$ cat src/rtl/can_destuff_crc_if.sv
// Bus-side bundle for the CAN destuffer/CRC block: bit-timing and capture-stage
// controls in, accepted-bit stream and CRC status out.
interface can_destuff_crc_if #(
  parameter int CNT_W = 8
);
  logic             sample_valid;
  logic             rx_bit;
  logic             stuffing;
  logic             run_crc;
  logic             clear;
  logic             bit_en;
  logic             bit_out;
  logic             stuff_err;
  logic             crc_valid;
  logic             crc_ok;
  logic [14:0]      crc;
  logic [CNT_W-1:0] bit_cnt;

  modport master (
    output sample_valid, rx_bit, stuffing, run_crc, clear,
    input  bit_en, bit_out, stuff_err, crc_valid, crc_ok, crc, bit_cnt
  );

  modport slave (
    input  sample_valid, rx_bit, stuffing, run_crc, clear,
    output bit_en, bit_out, stuff_err, crc_valid, crc_ok, crc, bit_cnt
  );
endinterface

$ cat src/rtl/can_destuff_crc.sv
// CAN receive path: removes stuff bits, flags stuff-rule violations, counts
// accepted bits and runs the CRC-15 check over the accepted stream.
module can_destuff_crc #(
  parameter logic [14:0] CRC_POLY = 15'h4599,
  parameter int          CNT_W    = 8
) (
  input  logic               clk,
  input  logic               rst,
  can_destuff_crc_if.slave   bus
);

  logic             last_bit_q;
  logic [2:0]       run_len_q;
  logic             fresh_q;
  logic [14:0]      crc_q;
  logic [CNT_W-1:0] bit_cnt_q;
  logic             stuff_err_q;
  logic             run_crc_d_q;
  logic             crc_ok_q;
  logic             crc_valid_q;
  logic             bit_en_q;
  logic             bit_out_q;

  logic        sample;
  logic        at_limit;
  logic        same;
  logic        accept;
  logic        violation;
  logic        crc_en;
  logic        check;
  logic        fb;
  logic [2:0]  run_len_d;
  logic [14:0] crc_shift;
  logic [14:0] crc_d;

  // A latched stuff error blocks every further sample until clear/reset.
  always_comb begin
    sample    = bus.sample_valid && !stuff_err_q;
    same      = (bus.rx_bit == last_bit_q);
    at_limit  = bus.stuffing && (run_len_q == 3'd5);
    accept    = sample && !at_limit;
    violation = sample && at_limit && same;
    // The idle recessive level must not count toward the first run of a frame.
    if (fresh_q || !same) begin
      run_len_d = 3'd1;
    end else if (run_len_q == 3'd5) begin
      run_len_d = 3'd5;
    end else begin
      run_len_d = run_len_q + 3'd1;
    end
    // The falling-edge cycle still feeds its own bit before the check.
    crc_en = accept && (bus.run_crc || run_crc_d_q);
    check  = run_crc_d_q && !bus.run_crc;
    fb     = bus.rx_bit ^ crc_q[14];
    crc_d  = crc_en ? crc_shift : crc_q;
  end

  genvar gi;
  generate
    for (gi = 0; gi < 15; gi++) begin : g_crc
      if (gi == 0) begin : g_lsb
        assign crc_shift[gi] = fb & CRC_POLY[gi];
      end else begin : g_upper
        assign crc_shift[gi] = crc_q[gi-1] ^ (fb & CRC_POLY[gi]);
      end
    end
  endgenerate

  always_ff @(posedge clk or negedge rst) begin
    if (!rst) begin
      last_bit_q  <= 1'b1;
      run_len_q   <= 3'd1;
      fresh_q     <= 1'b1;
      crc_q       <= '0;
      bit_cnt_q   <= '0;
      stuff_err_q <= 1'b0;
      run_crc_d_q <= 1'b0;
      crc_ok_q    <= 1'b0;
      crc_valid_q <= 1'b0;
      bit_en_q    <= 1'b0;
      bit_out_q   <= 1'b1;
    end else begin
      run_crc_d_q <= bus.run_crc;
      if (bus.clear) begin
        last_bit_q  <= 1'b1;
        run_len_q   <= 3'd1;
        fresh_q     <= 1'b1;
        crc_q       <= '0;
        bit_cnt_q   <= '0;
        stuff_err_q <= 1'b0;
        crc_ok_q    <= 1'b0;
        crc_valid_q <= 1'b0;
        bit_en_q    <= 1'b0;
      end else begin
        bit_en_q    <= accept;
        crc_valid_q <= check;
        crc_q       <= crc_d;
        if (accept) begin
          bit_out_q <= bus.rx_bit;
        end
        if (check) begin
          crc_ok_q <= (crc_d == 15'd0);
        end
        if (sample) begin
          last_bit_q <= bus.rx_bit;
          run_len_q  <= run_len_d;
          fresh_q    <= 1'b0;
        end
        if (violation) begin
          stuff_err_q <= 1'b1;
        end
        if (accept && (bit_cnt_q != '1)) begin
          bit_cnt_q <= bit_cnt_q + {{(CNT_W-1){1'b0}}, 1'b1};
        end
      end
    end
  end

  assign bus.bit_en    = bit_en_q;
  assign bus.bit_out   = bit_out_q;
  assign bus.stuff_err = stuff_err_q;
  assign bus.crc_valid = crc_valid_q;
  assign bus.crc_ok    = crc_ok_q;
  assign bus.crc       = crc_q;
  assign bus.bit_cnt   = bit_cnt_q;

endmodule

$ cat src/flat_wrapper.sv
// flat-port wrapper written by rule: the top's interface ports become plain ports
module can_destuff_crc_flat 
#(
  parameter logic [14:0] CRC_POLY = 15'h4599,
  parameter int          CNT_W    = 8
)
  (clk, rst, bus_sample_valid, bus_rx_bit, bus_stuffing, bus_run_crc, bus_clear, bus_bit_en, bus_bit_out, bus_stuff_err, bus_crc_valid, bus_crc_ok, bus_crc, bus_bit_cnt);
  can_destuff_crc_if #(.CNT_W(CNT_W)) bus_i ();
  input  logic clk;
  input  logic rst;
  input wire logic [$bits(bus_i.sample_valid)-1:0] bus_sample_valid;
  input wire logic [$bits(bus_i.rx_bit)-1:0] bus_rx_bit;
  input wire logic [$bits(bus_i.stuffing)-1:0] bus_stuffing;
  input wire logic [$bits(bus_i.run_crc)-1:0] bus_run_crc;
  input wire logic [$bits(bus_i.clear)-1:0] bus_clear;
  output wire logic [$bits(bus_i.bit_en)-1:0] bus_bit_en;
  output wire logic [$bits(bus_i.bit_out)-1:0] bus_bit_out;
  output wire logic [$bits(bus_i.stuff_err)-1:0] bus_stuff_err;
  output wire logic [$bits(bus_i.crc_valid)-1:0] bus_crc_valid;
  output wire logic [$bits(bus_i.crc_ok)-1:0] bus_crc_ok;
  output wire logic [$bits(bus_i.crc)-1:0] bus_crc;
  output wire logic [$bits(bus_i.bit_cnt)-1:0] bus_bit_cnt;
  assign bus_i.sample_valid = bus_sample_valid;
  assign bus_i.rx_bit = bus_rx_bit;
  assign bus_i.stuffing = bus_stuffing;
  assign bus_i.run_crc = bus_run_crc;
  assign bus_i.clear = bus_clear;
  assign bus_bit_en = bus_i.bit_en;
  assign bus_bit_out = bus_i.bit_out;
  assign bus_stuff_err = bus_i.stuff_err;
  assign bus_crc_valid = bus_i.crc_valid;
  assign bus_crc_ok = bus_i.crc_ok;
  assign bus_crc = bus_i.crc;
  assign bus_bit_cnt = bus_i.bit_cnt;
  can_destuff_crc #(.CRC_POLY(CRC_POLY), .CNT_W(CNT_W)) u_core (.clk(clk), .rst(rst), .bus(bus_i));
endmodule
$ cat config.mk
export PLATFORM = asap7
export DESIGN_NAME = can_destuff_crc_flat
export DESIGN_NICKNAME = d
export VERILOG_FILES = /design/src/rtl/can_destuff_crc_if.sv /design/src/rtl/can_destuff_crc.sv /design/src/flat_wrapper.sv
export SDC_FILE = /design/constraint.sdc
export NUM_CORES = 1
export LEC_CHECK = 0
export ABC_AREA = 1
export BUFFER_PORTS_ARGS = -buffer_cell BUFx2_ASAP7_75t_R
export CORE_ASPECT_RATIO = 1.1
export CORE_UTILIZATION = 59
export CORNER = BC
export CTS_BUF_LIST = BUFx4_ASAP7_75t_R
export CTS_CLUSTER_SIZE = 20
export DETAILED_ROUTE_END_ITERATION = 8
export PLACE_DENSITY = 0.83
export SLEW_MARGIN = 0
export SYNTH_ARGS = -nofsm -noshare
export SYNTH_HDL_FRONTEND = slang
export SYNTH_SLANG_ARGS = --single-unit
$ cat constraint.sdc
# times in ps, capacitances in fF
create_clock -name clk -period 235 [get_ports clk]
set_input_delay 11.75 -clock clk [delete_from_list [all_inputs] [get_ports clk]]
set_output_delay 11.75 -clock clk [all_outputs]
set_load 1 [all_outputs]
# Word level (Yosys, flattened, before mapping)
# Cells that the tools add are included.
dict set report word_totals {
  regBits 34
  in_bits 7
}
dict set report op_classes {
  addsub 2
  eq_ne 3
  muxes 18
  bitwise 8
  n_reduce_logical 20
}
# cell count
set op_table {}
lappend op_table {{two-way mux 15 bit} 2}
lappend op_table {{two-way mux 8 bit} 2}
lappend op_table {{zero test 15 bit} 1}
lappend op_table {{two-way mux 3 bit} 4}
lappend op_table {{two-way mux 1 bit} 10}
lappend op_table {{adder 8 x 1 -> 8 bit, second input constant} 1}
lappend op_table {{logical AND 1 bit} 8}
lappend op_table {{!= test 8 bit, second input constant} 1}
lappend op_table {{nonzero test 2 bit} 4}
lappend op_table {{XOR 1 bit} 7}
lappend op_table {{zero test 1 bit} 4}
lappend op_table {{adder 3 x 1 -> 3 bit, second input constant} 1}
lappend op_table {{== test 3 bit, second input constant} 1}
lappend op_table {{logical OR 1 bit} 2}
lappend op_table {{AND reduction 2 bit} 1}
lappend op_table {{== test 1 bit} 1}
lappend op_table {{NOT 1 bit} 1}

# Depth between registers and ports, before layout
# Gate-level depths: netlist (run 1).
dict set report logic_depth {
  word_depth 9
  mapped_depth 10
  depth_no_buf 10
}

# Worst setup path before layout (run 1)
# OpenSTA, ideal clock, no wires.
dict set report synth_path {
  path_kind {register to register}
  startpoint {register u_core.run_len_q[0]}
  endpoint {register u_core.crc_ok_q, in the netlist u_core.bus.crc_ok}
  setup_ps 15.0
  arrival_time_ps 180.7
  required_time_ps 220.0
  slack_ps 39.3
  path_stages_with_launch 10
  n_path_buf 1
  period_less_slack_ps 195.7
  path_cell_list {DFFASRHQNx1 > NOR2x1 > AOI21x1 > NAND2x2 > BUFx6f > OAI21x1 > NAND2x1 > NOR2x1 > NAND2x1 > OAI21x1}
}
dict set report synth_between {
  elab_chain_len 9
}
# item line
set synth_rtl {}
lappend synth_rtl {{start: declaration} can_destuff_crc.sv:13} ;# logic [2:0] run_len_q;
lappend synth_rtl {{start signal: assignment} can_destuff_crc.sv:106} ;# run_len_q <= run_len_d;
lappend synth_rtl {{== test 3 bit} can_destuff_crc.sv:40} ;# at_limit = bus.stuffing && (run_len_q == 3'd5);
lappend synth_rtl {{logical AND 1 bit} can_destuff_crc.sv:40}
lappend synth_rtl {{zero test 1 bit} can_destuff_crc.sv:41} ;# accept = sample && !at_limit;
lappend synth_rtl {{logical AND 1 bit} can_destuff_crc.sv:41}
lappend synth_rtl {{logical AND 1 bit} can_destuff_crc.sv:52} ;# crc_en = accept && (bus.run_crc || run_crc_d_q);
lappend synth_rtl {{two-way mux 15 bit} can_destuff_crc.sv:55} ;# crc_d = crc_en ? crc_shift : crc_q;
lappend synth_rtl {{zero test 15 bit} can_destuff_crc.sv:102} ;# crc_ok_q <= (crc_d == 15'd0);
lappend synth_rtl {{two-way mux 1 bit} can_destuff_crc.sv:101} ;# if (check) begin
lappend synth_rtl {{two-way mux 1 bit} can_destuff_crc.sv:84} ;# if (bus.clear) begin
lappend synth_rtl {{end signal: assignment} can_destuff_crc.sv:102}
lappend synth_rtl {{end: declaration} can_destuff_crc.sv:19} ;# logic crc_ok_q;
# Every way passes these cells. The select of a mux whose other input is x is not followed.
# A chain may end at the register's enable or synchronous reset.

# Worst setup path in the final report (run 1)
# Same ends and word-level chain as after synthesis.

==> impl_results.md, run 1 <==
- Post-place setup slack: 42.2 ps
- Leakage: 16.9 nW
- M4 routed WL: between 30 and 40 um
- Overall Power: 446 uW
- Status: finished clean
- Die X: ~8.8 um
- Wire length on M2: 186 um
- CTS sink count: 34
- IO buf count: 34
- Post-synthesis xor/xnor area fraction: 0.0425
- CTS clk-pin slew, worst paths: 16 ps
- TritonCTS buffer count: 5
- CP bufs+invs: 2
- Post-synth top cells: INVx1, OAI21x1, DFFASRHQNx1
- Share of cells above drive strength 1: 0.261
- Max Cap Viol: 0
- Final Worst Setup Slack: 36.4 ps
- Post-synth top area share: 0.427
- Drt via density: 5.78
- Compound-gate portion of the synthesized area: 0.201
- Main combinational cell family by area after synthesis: simple AND/OR/NAND/NOR gates
- Final critical-path share of the clock period: 0.845
- Drt pass-1 iters: 2
- Final Skew: 2.34 ps
- Global-route wire length before repair: between 800 and 900 um
- Simple-Gate Fraction of Synth Area: 0.243
- PwrDens: about 12,000 mW/mm^2
- Main flop type after synthesis: DFFASRHQNx1
- Vias in the first global route: 1,983
- CP max stage delay: 53 ps
- Row cnt: 27
- Postcts setup bufs: 0
- Detailed placement HPWL: 382 um
- Mapped Cells: between 200 and 250
- Slowest-stage cell, CP: DFFASRHQNx1
- Register area share after synthesis: 0.427
- Syn Area/Cell: 0.137 um^2
- DR WL M3: 257 um
- Netlist cell types: 22
- RD Place Congestion: 0.518
- Worst Setup End Kind: flop
- Wire per inst: 1.39 um
- Largest cells by area after synthesis: DFFASRHQNx1, OAI21x1, NOR2x1
- Final core occ: 0.748
- Yosys warning count: 1
- Fmax: between 5000 and 6000 MHz
- Core region area: 49.2 um^2
- Largest net degree at the start of global routing: 35
- Post-synthesis adder-cell area fraction: 0
- CTS tree: built
- Antenna Violating Nets Remaining: 0
- Tmin final: approximately 200 ps
- Worst slew pin tran: 112 ps
- Most common cell in the netlist: INVx1
- GRT overflow: 0
- Initial DRC Count: 13
- Req. time, crit path: 263 ps
- Cell chain of the critical path: INVx2, NAND2x1, OAI21x1, BUFx3, OAI21x1, NAND2x1, NAND2x1, NOR2x1, NAND2x1, OAI21x1
- Post-cts sizing count: 0
- Hold Crit Class: in -> reg
- Antenna diodes: 0
- Area leader, netlist: DFFASRHQNx1
- Crit-path max FO: 10
- Final hold violations: 0
- Fin nets: 309
- Starting Density: 0.613
- Crit-path leading delay family: flip-flops
- Io pins: 35
- GR Util All Layers: 0.0802
- Routed wire length: 495 um
- Critical path startpoint category: flop
- Unrepaired setup endpoints after global routing: false
- # DRC: 0
- WP data arrival: 226 ps
- Final TNS setup: 0 ps
- Setup CP Type: reg -> reg
- CP dominant cell by count: NAND2x1
- Final Max Tran Viols: 0
- Die Y: 9.50 um
- DIE AREA: 83.8 um^2
- H-tree levels: 2
- CTS Hold Bufs: 7
- Worst IR drop on VDD: 2.75 mV
- Mapped Area: just over 30 um^2
- CTS Buffer Depth: 2
- Seq cells post-synth: 34
- Syn-to-layout area delta: 22.0%
- Clock latency on the worst-skew pair: 41 ps
- Setup violations, final: 0
- Worst slew margin: 0.649
- Async SR Flop Fraction: 1.00
- Via count: between 2k and 2.5k
- Clock Tree Root: BUFx4
## per-layer routing
layer | part of all wire | global-route usage
M2 | 0.38 | 0.169
M3 | 0.52 | 0.166
M4 | 0.065 | 0.0266
M5 | 0.038 | 0.0287
M6 | 0 | 0
M7 | 0 | 0
## per-stage QoR
| stage | cells | hold slack (ps) | instance area (um^2) |
|---|---|---|---|
| global placement | 341 | 17.7 | 35.5 |
| detailed placement | 341 | 17.9 | 35.5 |
| floorplan | 253 | -14.0 | 31.6 |
| global route | 357 | 4.21 | 36.8 |
| finish | 357 | 4.09 | 36.8 |
| CTS | 356 | 0.857 | 36.7 |
## cells by family after synthesis
kind of cell           after synthesis
AO/OA/AOI/OAI                       54
XOR/XNOR                             8
buffers and inverters               48
flip-flops                          34
other                                1
AND/OR/NAND/NOR                     75
## worst reg2reg max path, stage delays in order, from the launching register on
cell         delay [ps]
DFFASRHQNx1          53
INVx2                16
NAND2x1               9
OAI21x1              15
BUFx3                26
OAI21x1              12
NAND2x1              17
NAND2x1              10
NOR2x1               10
NAND2x1               8
OAI21x1               9
## final timing paths
kind / from / end / slack, ps / depth (start not counted)
max in group asynchronous: rst / u_core.fresh_q$_DFFE_PN1P_ / 176 / 3
hold reg to reg: u_core.fresh_q$_DFFE_PN1P_ / u_core.fresh_q$_DFFE_PN1P_ / 39 / 1
setup reg to reg: u_core.run_len_q[0]$_DFFE_PN1P_ / u_core.bus.crc_ok$_DFFE_PN0P_ / 36 / 10
min in group asynchronous: rst / u_core.run_len_q[1]$_DFFE_PN0P_ / 9 / 3
hold / removal: bus_sample_valid / u_core.fresh_q$_DFFE_PN1P_ / 4 / 5
setup / recovery: u_core.run_len_q[0]$_DFFE_PN1P_ / u_core.bus.crc_ok$_DFFE_PN0P_ / 36 / 10
## state kept, by name, indices dropped and copies added, names as in the netlist
register / flops
u_core.bus.bit_out: 1
u_core.bus.bit_en: 1
u_core.bus.bit_cnt: 8
u_core.last_bit_q: 1
u_core.bus.crc_ok: 1
u_core.bus.stuff_err: 1
u_core.bus.crc_valid: 1
u_core.fresh_q: 1
u_core.run_len_q: 3
u_core.bus.crc: 15
u_core.run_crc_d_q: 1
## cell type report
class                           instances  area [um^2]
Fill cell                             265         12.4
Multi-Input combinational cell        137         14.7
Inverter                               42         1.91
Sequential cell                        34         12.9
Timing Repair Buffer                   48         3.59
Tap cell                               54         1.57
Tie cell                               34         1.49
Clock buffer                            5        0.510
Clock inverter                          3        0.175
## where the power goes
group	total (mW)	switching (mW)	internal, mW
combinational	0.141	0.0834	0.0578
sequential	0.175	0.0141	0.161
clock	0.130	0.0750	0.0550
total	0.446	0.172	0.274
## layout by cell type, fill, tap and decap left out
| cell | netlist | layout |
|---|---|---|
| XOR2x2 | 8 | 8 |
| AND2x4 | 1 | 1 |
| NOR2x1 | 33 | 33 |
| AND2x2 | 2 | 2 |
| NAND2x1 | 22 | 22 |
| BUFx2 | 3 | 42 |
| BUFx3 | 0 | 6 |
| NAND3x1 | 5 | 5 |
| AND3x1 | 5 | 5 |
| AO21x1 | 6 | 6 |
| TIEHIx1 | 1 | 34 |
| AO32x1 | 1 | 1 |
| INVx1 | 37 | 37 |
| AND4x1 | 2 | 2 |
| NOR3x1 | 1 | 1 |
| AOI21x1 | 9 | 9 |
| OA21x2 | 3 | 3 |
| OAI21x1 | 35 | 35 |
| BUFx4 | 0 | 5 |
| NAND2x2 | 2 | 2 |
| DFFASRHQNx1 | 34 | 34 |
| INVx2 | 5 | 8 |
| NOR2x2 | 2 | 2 |
No activity file was read; power rests on OpenSTA's default activity.
==> run 2: changes to the inputs <==
--- a/config.mk
+++ b/config.mk
@@ -8,12 +8,12 @@
 export ABC_AREA = 1
 export BUFFER_PORTS_ARGS = -buffer_cell BUFx2_ASAP7_75t_R
 export CORE_ASPECT_RATIO = 1.1
-export CORE_UTILIZATION = 59
+export CORE_UTILIZATION = 53
 export CORNER = BC
 export CTS_BUF_LIST = BUFx4_ASAP7_75t_R
 export CTS_CLUSTER_SIZE = 20
 export DETAILED_ROUTE_END_ITERATION = 8
-export PLACE_DENSITY = 0.83
+export PLACE_DENSITY = 0.79
 export SLEW_MARGIN = 0
 export SYNTH_ARGS = -nofsm -noshare
 export SYNTH_HDL_FRONTEND = slang
==> constraint.sdc (replaced) <==
# times in ps, capacitances in fF
create_clock -name clk -period 160 [get_ports clk]
set_input_delay 8 -clock clk [delete_from_list [all_inputs] [get_ports clk]]
set_output_delay 8 -clock clk [all_outputs]
set_load 1 [all_outputs]
==> run 2 against run 1 <==
Against the previous run:
- the flow now finishes with violations (negative setup slack)
- fmax rose by 7.3%
- cell count rose by 15%
- worst hold slack got worse by 3.5 ps
- sequential share of layout area fell by 4.2 points
- sequential cell count did not move
- critical path type unchanged
==> impl_results.md, run 2 (synthesis results as in run 1) <==
- WP data arrival: 213 ps
- Setup violations, final: 24
- Final critical-path share of the clock period: 1.16
- CTS sink count: 34
- Max reg flops: 15
- Max Cap Viol: 0
- TritonCTS buffer count: 5
- Routed wire length: 561 um
- Power share of the clock group: 0.279
- Failing checks: negative setup slack
- Tmin final: 185 ps
- RD Place Congestion: around 0.54
- # DRC: 0
- Final Max Tran Viols: 0
- CP max stage delay: 47 ps
- Fmax: 5410 MHz
- Final hold violations: 0
- Reg power frac: 0.356
- Slowest-stage cell, CP: DFFASRHQNx1
- Core region area: 55.8 um^2
- Comb power frac: 0.364
- Worst slew margin: 0.758
- Worst r2r src: u_core.run_len_q[0]$_DFFE_PN1P_
- CTS tree: built
- Hold Crit Class: in -> async
- Largest net degree at the start of global routing: 25
- Drt pass-1 iters: 3
- Wire per inst: 1.37 um
- Cell chain of the critical path: BUFx3, NOR2x2, AOI21x1, BUFx3, NAND3x1, NAND2x1, NAND2x1, NOR2x1, NAND2x1, OAI21x1
- Status: finished with violations
- CP dominant cell by count: NAND2x1
- Detailed placement HPWL: between 400 and 500 um
- Crit-path max FO: 6
- Global-route wire length before repair: 958 um
- CTS clk-pin slew, worst paths: roughly 15 ps
- Clock Tree Root: BUFx4
- Antenna Violating Nets Remaining: 0
- Clock latency on the worst-skew pair: 41 ps
- FF-to-FF End: u_core.bus.crc_ok$_DFFE_PN0P_
- Fin nets: 358
- CTS Buffer Depth: 2
- PwrDens: 17,200 mW/mm^2
- Final Worst Setup Slack: -25.0 ps
- Reg2Reg Depth: 10
- Io pins: 35
- Die Y: between 9 and 10 um
- IO buf count: 34
- Syn-to-layout area delta: 38.5%
- R2r setup slk: -25 ps
- Setup CP Type: reg -> reg
- GRT overflow: 0
- Antenna diodes: 0
- Switching Fraction: 0.366
- Worst Setup End Kind: flop
- Row cnt: 29
- Final Skew: 2.00 ps
- Worst IR drop on VDD: about 5.0 mV
- Int Power: 456 uW
- Starting Density: 0.541
- Final TNS setup: -247 ps
- Unrepaired setup endpoints after global routing: true
- Initial DRC Count: 23
- Net Sw Power: 263 uW
- Share of cells above drive strength 1: 0.375
- Commonest non-fill, non-tap cells in the layout: BUFx2, BUFx3, INVx1
- Vias in the first global route: 2,271
- Critical path startpoint category: flop
- Worst hold margin: 0.571 ps
- Worst slew pin tran: 77.3 ps
- DIE AREA: roughly 91 um^2
- Via count: approximately 2.3k
- Req. time, crit path: 188 ps
- GR Util All Layers: 0.0815
- Drt via density: approximately 5.5
- H-tree levels: 2
- Leakage: approximately 22 nW
- Die X: about 9.2 um
run 2: changes by cell type in the layout (fill, tap and decap cells not counted), moves of 3 or more:
| cell | change |
|---|---|
| BUFx2 | +4 |
| BUFx3 | +40 |
| BUFx6f | +5 |
| NOR2x1 | -3 |
| NOR2x2 | +3 |
run 2: power groups by stage:
stage                     logic [mW]  clock network [mW]  registers (mW)
final                          0.262               0.201           0.256
after CTS                      0.261               0.204           0.256
after global placement         0.247                   0           0.262
after detailed placement       0.250                   0           0.262
after floorplan                0.165                   0           0.261
after global routing           0.274               0.212           0.257
run 2: metal layers:
metal	GRT usage	vias up	wire [um]
M7	0	-	0
M6	0	0	0
M5	0.0243	0	14
M4	0.0239	26	48
M3	0.186	101	312
M2	0.160	1235	185
M1	-	909	-
run 2: metrics by stage:
stage	util	std cells	total power, mW	setup slack, ps	instance area, um^2
6_report	0.749	410	0.719	-25.0	41.8
5_1_grt	0.749	410	0.744	-31.2	41.8
4_1_cts	0.741	406	0.721	-23.3	41.4
3_5_place_dp	0.706	383	0.512	-23.6	39.4
3_3_place_gp	0.706	383	0.509	-19.6	39.4
2_1_floorplan	-	253	0.426	-30.3	31.8
run 2: layout make-up:
class,instances,area [um^2]
tie,34,1.49
sequential,34,12.9
clock buffer,6,0.612
fill,294,14.0
timing repair buffer,97,8.11
multi-input combinational,137,15.0
inverter,42,1.91
tap,58,1.69
clock inverter,2,0.117
run 2: worst max-delay path, delay by kind of cell (launching register included):
family | cells | cell delay, ps
AO/OA/AOI/OAI | 2 | 24
buffers and inverters | 2 | 42
flip-flops | 1 | 47
AND/OR/NAND/NOR | 6 | 57
run 2: how the worst max path moves through the flow:
stage                                          from                       endpoint  slack [ps]  cells past startpoint
global placement    u_core.run_len_q[2]$_DFFE_PN0P_  u_core.bus.crc_ok$_DFFE_PN0P_         -20                     10
CTS                 u_core.run_len_q[0]$_DFFE_PN1P_  u_core.bus.crc_ok$_DFFE_PN0P_         -23                     10
detailed placement  u_core.run_len_q[2]$_DFFE_PN0P_  u_core.bus.crc_ok$_DFFE_PN0P_         -24                     10
floorplan           u_core.run_len_q[0]$_DFFE_PN1P_  u_core.bus.crc_ok$_DFFE_PN0P_         -30                      9
global route        u_core.run_len_q[2]$_DFFE_PN0P_  u_core.bus.crc_ok$_DFFE_PN0P_         -31                     10
finish              u_core.run_len_q[0]$_DFFE_PN1P_  u_core.bus.crc_ok$_DFFE_PN0P_         -25                     10
run 2: repair_timing:
item / CTS / global route
pin swaps: 4 / 3
hold buffers: 12 / 0
setup buffers: 2 / 6
cloned: 1 / 0
endpoints found under the setup margin: 24 / 25
gates resized for setup: 3 / 1
hold endpoints to repair: 35 / 0
==> run 3: changes to the inputs <==
==> constraint.sdc (replaced) <==
# times in ps, capacitances in fF
create_clock -name clk -period 160 [get_ports clk]
set_input_delay 24 -clock clk [delete_from_list [all_inputs] [get_ports clk]]
set_output_delay 24 -clock clk [all_outputs]
set_load 1 [all_outputs]
==> run 3 against run 2 <==
Against the previous run:
- the run still ends with negative setup slack unresolved
- highest routed layer unchanged
- register-to-register slack about the same
- clock power barely moved
- critical endpoint unchanged
- global-route usage is 0.25 points lower
- sequential share of layout area is 0.53 points higher
- total power is 0.95% lower
- critical path type unchanged
- die area stayed put
- sequential cell count unchanged
- clock-buffer cell count is the same
- setup slack got worse by 0.094 ps
==> impl_results.md, run 3 (synthesis results as in run 1) <==
- Antenna diodes: 0
- Hold Crit Class: in -> reg
- Final Max Tran Viols: 0
- Tmin final: 185 ps
- CP Launch Point: u_core.run_len_q[0]$_DFFE_PN1P_
- Comb power frac: 0.360
- # DRC: 0
- Vias in the first global route: 2,178
- Fmax: 5400 MHz
- Final Skew: 2.97 ps
- H-tree levels: 2
- Io pins: 35
- Max reg flops: 15
- Post-place setup slack: -23.9 ps
- DIE AREA: 91.1 um^2
- CTS clk-pin slew, worst paths: roughly 17 ps
- CTS tree: built
- Detailed placement HPWL: 435 um
- Worst IR drop on VDD: 5.12 mV
- Wire per inst: 1.37 um
- Switching Fraction: 0.365
- R2r setup slk: -25 ps
- Power share of the clock group: 0.279
- Fin nets: 348
- Reg2Reg Depth: 10
- CP max stage delay: 52 ps
- Leakage: 21.2 nW
- Initial DRC Count: 2
- Global-route wire length before repair: 932 um
- Worst slew margin: 0.764
- Final Worst Setup Slack: -25.1 ps
- Cell count along the critical path: 10
- CP dominant cell by count: OAI21x1
- FF-to-FF End: u_core.bus.crc_ok$_DFFE_PN0P_
- Reg area: 12.9 um^2
- Worst slew pin tran: approximately 76 ps
- Commonest non-fill, non-tap cell in the layout: BUFx3
- TritonCTS buffer count: 5
- Final hold violations: 0
- Slowest-stage cell, CP: DFFASRHQNx1
- Crit-path max FO: 6
- CP bufs+invs: 2
- Crit-path leading delay family: flip-flops
- WP data arrival: 223 ps
- Row cnt: 29
- Worst Setup End Kind: flop
- Status: finished with violations
- Setup CP Type: reg -> reg
- GRT overflow: 0
- IO buf count: 34
- Worst r2r src: u_core.run_len_q[0]$_DFFE_PN1P_
- RD Place Congestion: 0.526
- Clock Tree Root: BUFx4
- Antenna Violating Nets Remaining: 0
- CTS Buffer Depth: 2
- Largest net degree at the start of global routing: 22
- Via count: 2,205
- Core region area: 55.8 um^2
- Fill cell count: between 200 and 300
- Setup violations, final: 24
- Reg power frac: 0.361
- Multi-input gate area: 15.0 um^2
- Share of cells above drive strength 1: 0.360
- Int Power: 452 uW
- Cell chain of the critical path: INVx2, NAND2x1, OAI21x1, BUFx3, OAI21x1, OAI21x1, NAND2x1, NOR2x1, NAND2x1, OAI21x1
- Net Sw Power: 260 uW
- Commonest non-fill, non-tap cells in the layout: BUFx3, BUFx2, INVx1
- Die X: slightly above 9 um
- Drt via density: 5.51
- Worst hold margin: 1.98 ps
- Final critical-path share of the clock period: 1.16
- Max Cap Viol: 0
- CTS sink count: 34
- Clock latency on the worst-skew pair: 41 ps
- GR Util All Layers: 0.0790
- Routed wire length: 549 um
- Drt pass-1 iters: 3
- Critical path endpoint: u_core.bus.crc_ok$_DFFE_PN0P_
- Unrepaired setup endpoints after global routing: true
- Req. time, crit path: 198 ps
- Die Y: 9.91 um
- PwrDens: 17,300 mW/mm^2
- Failing checks: negative setup slack
- Syn-to-layout area delta: 36.1%
- Critical path startpoint category: flop
- Starting Density: 0.541
## run 3: power groups by stage
stage,clock network [mW],logic (mW),registers [mW]
3_3_place_gp,0,0.248,0.262
3_5_place_dp,0,0.250,0.262
4_1_cts,0.202,0.255,0.257
2_1_floorplan,0,0.165,0.261
5_1_grt,0.210,0.269,0.258
6_report,0.199,0.256,0.257
## run 3: metrics by stage
step | std cells | instance area (um^2) | util | total power [mW] | TNS (ps)
3_5_place_dp | 383 | 39.5 | 0.707 | 0.512 | -188
3_3_place_gp | 383 | 39.5 | 0.707 | 0.510 | -136
5_1_grt | 400 | 41.1 | 0.736 | 0.737 | -380
6_report | 400 | 41.1 | 0.736 | 0.712 | -275
2_1_floorplan | 253 | 31.8 | - | 0.426 | -249
4_1_cts | 399 | 40.8 | 0.732 | 0.713 | -228
## run 3: routing by layer
metal / vias to the layer above / part of all wire / global-route usage / wire [um]
M6: 0 / 0 / 0 / 0
M5: 0 / 0.031 / 0.0238 / 17
M1: 889 / - / - / -
M2: 1194 / 0.36 / 0.158 / 195
M4: 23 / 0.067 / 0.0203 / 37
M7: - / 0 / 0 / 0
M3: 99 / 0.54 / 0.180 / 299
## run 3: area by class of cell
cell class / instances / share of cell area
multi-input combinational: 137 / 0.364
sequential: 34 / 0.314
timing repair buffer: 87 / 0.180
inverter: 42 / 0.0468
tap: 58 / 0.0412
tie: 34 / 0.0362
clock buffer: 6 / 0.0149
clock inverter: 2 / 0.00284
## run 3: how the worst min path moves through the flow
stage,start,endpoint,slack (ps),cells past startpoint
finish,bus_rx_bit,u_core.bus.bit_out$_DFFE_PN1P_,2,2
global route,bus_rx_bit,u_core.bus.bit_out$_DFFE_PN1P_,2,2
CTS,bus_rx_bit,u_core.bus.bit_out$_DFFE_PN1P_,1,2
detailed placement,bus_run_crc,u_core.run_crc_d_q$_DFF_PN0_,30,1
global placement,bus_run_crc,u_core.run_crc_d_q$_DFF_PN0_,30,1
floorplan,rst,u_core.bus.bit_out$_DFFE_PN1P_,-2,0
## run 3: what timing repair did
action                                  CTS  global route
endpoints found under the hold margin    17             0
endpoints found under the setup margin   24            26
gates resized for setup                   1             4
setup buffers                             4             1
gates cloned                              1             0
pin swaps                                14             4
hold buffers                              3             0
## run 3: worst register-to-register path: stages, from the launching register on
cell and delay [ps]:
DFFASRHQNx1 52, INVx2 10, NAND2x1 11, OAI21x1 15
BUFx3 24, OAI21x1 13, OAI21x1 13, NAND2x1 13
NOR2x1 11, NAND2x1 11, OAI21x1 7
